$ cat config.mk
export PLATFORM = ihp-sg13g2
export DESIGN_NAME = decode_stage_sb
export DESIGN_NICKNAME = d
export VERILOG_FILES = /design/src/rtl/decode_stage_sb_pkg.sv /design/src/rtl/decode_stage_sb_regfile.sv /design/src/rtl/decode_stage_sb.sv
export SDC_FILE = /design/constraint.sdc
export NUM_CORES = 2
export LEC_CHECK = 0
export BUFFER_PORTS_ARGS = -buffer_cell sg13g2_buf_1
export CORE_MARGIN = 25
export CORE_UTILIZATION = 50
export DETAILED_ROUTE_END_ITERATION = 8
export GPL_TIMING_DRIVEN = 0
export PLACE_DENSITY = 0.79
export SLEW_MARGIN = 20
export SYNTH_ARGS = -nofsm -noshare
export SYNTH_HDL_FRONTEND = slang
export SYNTH_SLANG_ARGS = --single-unit
$ cat constraint.sdc
create_clock -name clk -period 2 [get_ports clk]
set_input_delay 0.2 -clock clk [delete_from_list [all_inputs] [get_ports clk]]
set_output_delay 0.2 -clock clk [all_outputs]
set_load 0.02 [all_outputs]
$ cat src/rtl/decode_stage_sb_pkg.sv
// Shared decode definitions: RV32 major opcodes, the bubble encoding,
// operand forward-select type and the opcode-driven decode helpers.
package decode_stage_sb_pkg;

  localparam logic [6:0] OP_LUI    = 7'b0110111;
  localparam logic [6:0] OP_AUIPC  = 7'b0010111;
  localparam logic [6:0] OP_JAL    = 7'b1101111;
  localparam logic [6:0] OP_JALR   = 7'b1100111;
  localparam logic [6:0] OP_BRANCH = 7'b1100011;
  localparam logic [6:0] OP_LOAD   = 7'b0000011;
  localparam logic [6:0] OP_STORE  = 7'b0100011;
  localparam logic [6:0] OP_IMM    = 7'b0010011;
  localparam logic [6:0] OP_RR     = 7'b0110011;

  localparam logic [31:0] BUBBLE = 32'h0000_0013;

  typedef enum logic [1:0] {FS_ZERO, FS_FWD, FS_WB, FS_RF} fwd_sel_e;

  typedef struct packed {
    logic use_rs1;
    logic use_rs2;
    logic b_is_rs2;
  } dec_ctl_t;

  function automatic dec_ctl_t dec_ctl(input logic [6:0] op);
    dec_ctl_t c;
    c = '0;
    case (op)
      OP_IMM, OP_LOAD, OP_JALR: c.use_rs1 = 1'b1;
      OP_RR, OP_BRANCH: begin
        c.use_rs1  = 1'b1;
        c.use_rs2  = 1'b1;
        c.b_is_rs2 = 1'b1;
      end
      OP_STORE: begin
        c.use_rs1 = 1'b1;
        c.use_rs2 = 1'b1;
      end
      default: ;
    endcase
    return c;
  endfunction

  // 32-bit sign-extended immediate; callers widen to XLEN.
  function automatic logic [31:0] imm_gen(input logic [31:0] i);
    logic [31:0] imm;
    case (i[6:0])
      OP_LUI, OP_AUIPC: imm = {i[31:12], 12'b0};
      OP_STORE:         imm = {{20{i[31]}}, i[31:25], i[11:7]};
      OP_JAL:           imm = {{12{i[31]}}, i[19:12], i[20], i[30:21], 1'b0};
      OP_BRANCH:        imm = {{20{i[31]}}, i[7], i[30:25], i[11:8], 1'b0};
      default:          imm = {{20{i[31]}}, i[31:20]};
    endcase
    return imm;
  endfunction

endpackage

$ cat src/rtl/decode_stage_sb_regfile.sv
// Architectural register file: two combinational read ports, one
// synchronous write port, x0 hardwired to zero.
module decode_regfile_p #(
  parameter  int XLEN  = 32,
  parameter  int NREGS = 32,
  localparam int PTR_W = $clog2(NREGS)
) (
  input  logic             clk,
  input  logic             rst_n,
  input  logic             we_i,
  input  logic [PTR_W-1:0] wa_i,
  input  logic [XLEN-1:0]  wd_i,
  input  logic [PTR_W-1:0] ra1_i,
  input  logic [PTR_W-1:0] ra2_i,
  output logic [XLEN-1:0]  rd1_o,
  output logic [XLEN-1:0]  rd2_o
);

  logic [NREGS-1:0][XLEN-1:0] mem_q;

  always_ff @(posedge clk or negedge rst_n) begin
    if (!rst_n)                    mem_q <= '0;
    else if (we_i && wa_i != '0)   mem_q[wa_i] <= wd_i;
  end

  assign rd1_o = (ra1_i == '0) ? '0 : mem_q[ra1_i];
  assign rd2_o = (ra2_i == '0) ? '0 : mem_q[ra2_i];

endmodule

$ cat src/rtl/decode_stage_sb.sv
// Decode stage: operand forwarding, load scoreboard interlock, registered
// ID/EX boundary with valid/ready on both sides, saturating stall counter.
module decode_stage_sb
  import decode_stage_sb_pkg::*;
#(
  parameter  int XLEN  = 32,
  parameter  int NREGS = 32,
  parameter  int N_FWD = 3,
  parameter  int CNT_W = 16,
  localparam int PTR_W = $clog2(NREGS)
) (
  input  logic                        clk,
  input  logic                        rst_n,
  input  logic                        if_valid,
  output logic                        if_ready,
  input  logic [31:0]                 if_inst,
  input  logic [XLEN-1:0]             if_pc,
  output logic                        ex_valid,
  input  logic                        ex_ready,
  output logic [31:0]                 ex_inst,
  output logic [XLEN-1:0]             ex_pc,
  output logic [XLEN-1:0]             ex_dat_a,
  output logic [XLEN-1:0]             ex_dat_b,
  output logic [XLEN-1:0]             ex_rd2,
  input  logic                        flush,
  input  logic [N_FWD-1:0]            fwd_we,
  input  logic [N_FWD-1:0][PTR_W-1:0] fwd_dst,
  input  logic [N_FWD-1:0][XLEN-1:0]  fwd_dat,
  input  logic                        rgf_we,
  input  logic [PTR_W-1:0]            rgf_wa,
  input  logic [XLEN-1:0]             rgf_wd,
  input  logic                        ld_done,
  input  logic [PTR_W-1:0]            ld_dst,
  output logic [CNT_W-1:0]            stall_cnt
);

  localparam int FIDX_W = (N_FWD > 1) ? $clog2(N_FWD) : 1;

  dec_ctl_t                     ctl;
  logic [1:0][PTR_W-1:0]        rs;
  logic [1:0]                   use_rs;
  logic [1:0][XLEN-1:0]         rf_rd, opnd;
  fwd_sel_e                     sel [2];
  logic [1:0][FIDX_W-1:0]       fidx;
  logic [XLEN-1:0]              imm_x;
  logic                         hazard, can_load, issue, ex_is_load;
  logic [PTR_W-1:0]             ex_rd;
  logic [NREGS-1:0]             sb_q, sb_d;
  logic [CNT_W-1:0]             cnt_q, cnt_d;
  logic                         ex_valid_q;
  logic [31:0]                  ex_inst_q;
  logic [XLEN-1:0]              ex_pc_q, ex_a_q, ex_b_q, ex_rd2_q;

  assign ctl    = dec_ctl(if_inst[6:0]);
  assign rs[0]  = if_inst[15 +: PTR_W];
  assign rs[1]  = if_inst[20 +: PTR_W];
  assign use_rs = {ctl.use_rs2, ctl.use_rs1};
  assign imm_x  = XLEN'($signed(imm_gen(if_inst)));

  decode_regfile_p #(.XLEN(XLEN), .NREGS(NREGS)) u_rf (
    .clk   (clk),
    .rst_n (rst_n),
    .we_i  (rgf_we),
    .wa_i  (rgf_wa),
    .wd_i  (rgf_wd),
    .ra1_i (rs[0]),
    .ra2_i (rs[1]),
    .rd1_o (rf_rd[0]),
    .rd2_o (rf_rd[1])
  );

  // Scan oldest-to-youngest so the lowest-index matching source ends up selected.
  always_comb begin
    for (int k = 0; k < 2; k++) begin
      sel[k]  = FS_RF;
      fidx[k] = '0;
      if (rs[k] == '0) begin
        sel[k] = FS_ZERO;
      end else begin
        if (rgf_we && rgf_wa == rs[k]) sel[k] = FS_WB;
        for (int i = N_FWD-1; i >= 0; i--) begin
          if (fwd_we[i] && fwd_dst[i] == rs[k]) begin
            sel[k]  = FS_FWD;
            fidx[k] = FIDX_W'(i);
          end
        end
      end
    end
  end

  always_comb begin
    opnd = '0;
    for (int k = 0; k < 2; k++) begin
      case (sel[k])
        FS_ZERO: opnd[k] = '0;
        FS_FWD:  opnd[k] = fwd_dat[fidx[k]];
        FS_WB:   opnd[k] = rgf_wd;
        default: opnd[k] = rf_rd[k];
      endcase
    end
  end

  assign ex_is_load = (ex_inst_q[6:0] == OP_LOAD);
  assign ex_rd      = ex_inst_q[7 +: PTR_W];

  // A load completing this cycle is bypassed, so it releases its own interlock.
  always_comb begin
    hazard = 1'b0;
    for (int k = 0; k < 2; k++) begin
      if (use_rs[k] && rs[k] != '0) begin
        if (sb_q[rs[k]] && !(ld_done && ld_dst == rs[k])) hazard = 1'b1;
        if (ex_valid_q && ex_is_load && ex_rd == rs[k])   hazard = 1'b1;
      end
    end
  end

  assign can_load = !ex_valid_q || ex_ready;
  assign if_ready = flush || (can_load && !hazard);
  assign issue    = if_valid && if_ready && !flush;

  always_comb begin
    sb_d = sb_q;
    if (ld_done) sb_d[ld_dst] = 1'b0;
    if (ex_valid_q && ex_ready && ex_is_load && ex_rd != '0 && !flush) sb_d[ex_rd] = 1'b1;
  end

  always_comb begin
    cnt_d = cnt_q;
    if (if_valid && !if_ready && !flush && cnt_q != '1) cnt_d = cnt_q + 1'b1;
  end

  always_ff @(posedge clk or negedge rst_n) begin
    if (!rst_n) begin
      sb_q  <= '0;
      cnt_q <= '0;
    end else begin
      sb_q  <= sb_d;
      cnt_q <= cnt_d;
    end
  end

  always_ff @(posedge clk or negedge rst_n) begin
    if (!rst_n) begin
      ex_valid_q <= 1'b0;
      ex_inst_q  <= BUBBLE;
      ex_pc_q    <= '0;
      ex_a_q     <= '0;
      ex_b_q     <= '0;
      ex_rd2_q   <= '0;
    end else if (flush) begin
      ex_valid_q <= 1'b0;
      ex_inst_q  <= BUBBLE;
    end else if (issue) begin
      ex_valid_q <= 1'b1;
      ex_inst_q  <= if_inst;
      ex_pc_q    <= if_pc;
      ex_a_q     <= opnd[0];
      ex_b_q     <= ctl.b_is_rs2 ? opnd[1] : imm_x;
      ex_rd2_q   <= opnd[1];
    end else if (ex_valid_q && ex_ready) begin
      ex_valid_q <= 1'b0;
      ex_inst_q  <= BUBBLE;
    end
  end

  assign ex_valid  = ex_valid_q;
  assign ex_inst   = ex_inst_q;
  assign ex_pc     = ex_pc_q;
  assign ex_dat_a  = ex_a_q;
  assign ex_dat_b  = ex_b_q;
  assign ex_rd2    = ex_rd2_q;
  assign stall_cnt = cnt_q;

endmodule

* Yosys cells after proc, flatten, opt, wreduce, memory -nomap -nowiden
Cells that the tools add are included.
W data, S select, Z words.
** Word-level totals
- Latch bits :: 0
- Bits in read-only memories :: 0
- Register bits :: 1233
- Bits in writable memories :: 0
- Output and inout port bits :: 178
- Input bits :: 227
- Memories kept :: 0
** Operators by class
- Add/subtract/negate cells :: 1
- $lt $le $gt $ge :: 10
- Bitwise gates (word level) :: 4
- Multiply operators :: 0
- Reductions and logical operators :: 53
- Equality and inequality tests :: 27
- Shifts and indexed selects :: 0
- Muxes and demuxes :: 60
- Divide/modulo/power cells :: 0
** Operator list (count)
- $bwmux W1024 :: 1
- $mux W32 :: 13
- $bmux W32 S5 :: 2
- $pmux W32 S3 :: 2
- $demux W32 S5 :: 1
- $bmux W32 S2 :: 2
- $pmux W31 S4 :: 1
- $eq A5 B5 Y1 :: 12
- $and A32 B32 Y32 :: 1
- $mux W2 :: 16
- $not A32 Y32 :: 1
- $or A32 B32 Y32 :: 1
- $logic_and A1 B1 Y1 :: 31
- $lt A5 B6 Y1 const B :: 5
- $eq A7 B6 Y1 const B :: 3
- $eq A7 B7 Y1 const B :: 3
- $reduce_bool A5 Y1 :: 4
- $mux W1 :: 18
- $add A16 B1 Y16 const B :: 1
- $ne A16 B16 Y1 const B :: 1
- $ge A5 B1 Y1 const B :: 3
- $eq A7 B2 Y1 const B :: 2
- $eq A7 B5 Y1 const B :: 2
- $bmux W1 S5 :: 2
- other kinds (14) :: 27

* Longest topological paths before layout
- Word-level depth :: 17
- Gate-level depth with buffers :: 14
- Depth with buffers taken out :: 8

* Cells and area by module
A second synthesis with hierarchy kept.
** Second synthesis, totals
- Cell total of the unflattened synthesis :: 5086
- Area total of the unflattened synthesis :: 124212.5 um^2
** By module, submodules not included
- decode_regfile_p :: area each 100367.1 um^2, cells an instance 3758, instances 1
- decode_stage_sb :: area each 23845.4 um^2, cells an instance 1328, instances 1

* Worst setup path after synthesis
Ideal clock, no wire load.
- Path type :: input-to-reg
- Start :: input if_inst[17]
- End :: register ex_a_q[0] (netlist: ex_dat_a[0])
- Path buffers :: 5
- Path slack :: 0.235 ns
- Setup time :: 0.125 ns
- Cell stages on the path :: 10
- Data arrival time :: 1.640 ns
- Cells stage by stage :: buf_8 buf_8 buf_4 buf_4 buf_2 mux4_1 mux4_1 mux2_1 a221oi_1 a21oi_1
** Between the ends
- Longest elaborated chain between the ends :: 16
- Elaborated cells between the ends (all ways) :: 49
** Ends and longest elaborated chain
- start: declaration :: line decode_stage_sb.sv:16 : input logic [31:0] if_inst,
- branches (longest 16 deep; another with $bmux W1 S5)
- end signal: assignment :: line decode_stage_sb.sv:157 : ex_a_q <= opnd[0];
- end: declaration :: line decode_stage_sb.sv:52 : logic [XLEN-1:0] ex_pc_q, ex_a_q, ex_b_q, ex_rd2_q;
Several ways; the timed one is not identified. The select of a mux whose other input is x is not followed.
A chain may end at the register's enable or synchronous reset.

* Worst setup path after layout
- Start :: input if_inst[23]
- End :: register ex_b_q[25] (netlist: ex_dat_b[25])
** Between the ends
- Longest elaborated chain between the ends :: 13
- Elaborated cells between the ends (all ways) :: 47
** Ends and longest elaborated chain
- branches (longest 13 deep; another with $bmux W1 S5)
- end signal: assignment :: line decode_stage_sb.sv:158 : ex_b_q <= ctl.b_is_rs2 ? opnd[1] : imm_x;
- end: declaration :: line decode_stage_sb.sv:52
Several ways; the timed one is not identified. The select of a mux whose other input is x is not followed.

==> metrics <==
status complete, but fails checks; failing checks fanout limit, setup timing; most frequent cells in the layout mux2_1 (1269), dfrbpq_1 (1178), buf_1 (1126), mux4_1 (426), o21ai_1 (327); tap cells 0; synth warn 1; Die Ht about 540 um; CTS tree built; Max Buffers Root-to-Sink 4; post-place setup slack -3.24 ns; H-tree depth 5; Post-Syn Area ~120000 sq um; Comb pwr share 0.161; Ports between 400 and 500; die width 544 um; final worst path period need 2.24 ns; Crit. End Element register; maxcap violations 0; Pwr Density 526 nW/um^2; via count 62700; Top FF cell, synth dfrbpq_1; # nets final 6923; TritonRoute pass-1 iters 8; Int Power around 60 mW; Setup CP Type in -> reg; root buffer cell buf_16; # setup viols final 356; Cell Area, Placed 129000 sq um; Syn Inst Count 5320; worst min path class in -> reg; clock-pin slew on the worst setup and hold paths 0.03 ns; Reg power frac 0.534; Slew headroom 0.718; Rows 130; DR DRC count 0; Final Slew Violations 0; drt first-iter violations between 9000 and 10000; share of cells above drive strength 1 0.139; commonest non-fill, non-tap cell in the layout mux2_1; register area share after synthesis 0.483; Worst Slack Setup Final -0.239 ns; final period utilization 1.12; vias per cell 9.35; gp weighted congestion 0.689; CTS buffer count 200; total grt overflow 0; die area 295000 sq um; Design Area, Final 145000 sq um; Clock power frac 0.305; Synth Area per Inst 22.9 sq um; Final Hold Fails 0; gr usage total 0.209; HPWL Detailed 383000 um; Critical Path AT about 2.6 ns; #FFs+latches synth 1201; Setup Skew ~0.022 ns; max frequency 0.447 GHz; Wirelength per Cell 74.8 um; Area growth syn-to-layout 19.3%; first-pass GRT wire length 642000 um; Netlist cell types 39; core area around 240000 sq um; initial antenna violation count 4; power after layout 76.4 mW; Pleak 7490 nW; unrepaired setup endpoints after global routing yes; Startpoint Class input pin; Synthesized Nets between 5000 and 6000; WP data required 2.33 ns; reg-to-reg slack, setup 0.07 ns; Crit Path Max Fanout 8; Worst Tran Pin Value slightly above 0.7 ns; Total Wirelength 502000 um; IO buf count 349; vias in the first global route 56600; initial core utilization 0.503; Psw between 15 and 20 mW; CTS sink count 1201; largest net degree at the start of global routing 17; Routed Antenna Nets 0; switch share 0.219; max-fanout violation count 1; Clock Latency Late Sink 0.44 ns; Peak supply drop 0.00926 V
==> repair_timing <==
item                                    4_1_cts  5_1_grt
hold endpoints to repair                     68        0
hold buffers                                 66        0
gates resized for setup                     664      180
pin swaps                                    38       37
endpoints found under the setup margin      217      319
setup buffers                                42       40
gates cloned                                  0        0
==> sequential cells by signal, summed over array words and instances (netlist names) <==
name        count
ex_pc          32
ex_valid        1
stall_cnt      16
ex_inst        32
ex_dat_b       32
ex_rd2         32
u_rf.mem_q    992
ex_dat_a       32
sb_q           32
==> area by class of cell <==
cell class / count / area (sq um)
clock inverter: 1 / 5.44
multi-input combinational: 3363 / 55800
sequential: 1201 / 58900
inverter: 114 / 630
clock buffer: 210 / 9530
fill: 10600 / 97000
buffer: 633 / 8110
antenna: 2 / 10.9
timing repair buffer: 1183 / 12300
==> worst paths after layout <==
kind,startpoint,endpoint,cells past startpoint
worst max register to register,ex_valid,stall_cnt[7],14
worst min-delay path,if_inst[17],ex_inst[17],3
min in group asynchronous,rst_n,ex_pc[17],3
worst max-delay path,if_inst[23],ex_dat_b[25],12
worst min register to register,stall_cnt[10],stall_cnt[10],1
max in group asynchronous,rst_n,stall_cnt[10],8
==> per-stage QoR <==
| step | instances | hold WS (ns) | util | setup TNS [ns] |
|---|---|---|---|---|
| final | 6707 | 0.0829 | 0.600 | -20.68 |
| after global routing | 6707 | 0.0104 | 0.600 | -0.388 |
| after CTS | 6668 | 0.000888 | 0.594 | 0 |
| after detailed placement | 6356 | 0.280 | 0.534 | -604.07 |
| after global placement | 5669 | 0.278 | 0.513 | - |
| after floorplan | 5320 | 0.263 | - | 0 |
==> routing by layer <==
| metal | vias up | wire [um] | GRT usage | share of wire |
|---|---|---|---|---|
| Metal4 | 1322 | 99100 | 0.0972 | 0.20 |
| Metal2 | 30100 | 168000 | 0.403 | 0.34 |
| Metal1 | 23800 | - | - | - |
| Metal3 | 7482 | 207000 | 0.319 | 0.41 |
| Metal5 | - | 27600 | 0.0313 | 0.055 |
==> power by group through the flow <==
stage,clock [mW],combinational [mW],sequential (mW)
2_1_floorplan,0,6.78,40.2
3_3_place_gp,0,10.2,42.9
3_5_place_dp,0,11.0,40.7
4_1_cts,22.8,11.6,40.5
5_1_grt,23.6,12.5,40.9
6_report,23.3,12.3,40.8
==> cells in the mapped netlist, types with 78 or more instances <==
cell | number | area share
a221oi_1 | 122 | 0.015
buf_1 | 324 | 0.019
mux4_1 | 426 | 0.13
nor3_1 | 78 | 0.0058
a22oi_1 | 104 | 0.0093
mux2_1 | 1278 | 0.19
nor2_1 | 216 | 0.013
o21ai_1 | 327 | 0.024
dfrbpq_1 | 1201 | 0.48
a21oi_1 | 185 | 0.014
nand2_1 | 117 | 0.0070
buf_2 | 175 | 0.013
nand2b_1 | 169 | 0.013
inv_1 | 111 | 0.0050
==> worst max-delay path: stages <==
cell      delay (ns)
buf_2           0.08
buf_8           0.09
buf_8           0.09
inv_1           0.24
buf_1           0.30
buf_2           0.33
nor2_2          0.28
a22oi_1         0.24
a21oi_2         0.25
a221oi_1        0.18
a21oi_1         0.12
mux2_1          0.13
==> cell families (layout without fill, tap and decap cells) <==
group,after synthesis,count (layout),synth area share
AO/OA/AOI/OAI,757,757,0.0639
other,0,2,0
buffers and inverters,756,2141,0.0607
AND/OR/NAND/NOR,827,827,0.0597
flip-flops,1201,1201,0.483
XOR/XNOR,75,75,0.00894
multiplexers,1704,1704,0.324
Note: power is estimated with default switching activity, not from simulation.
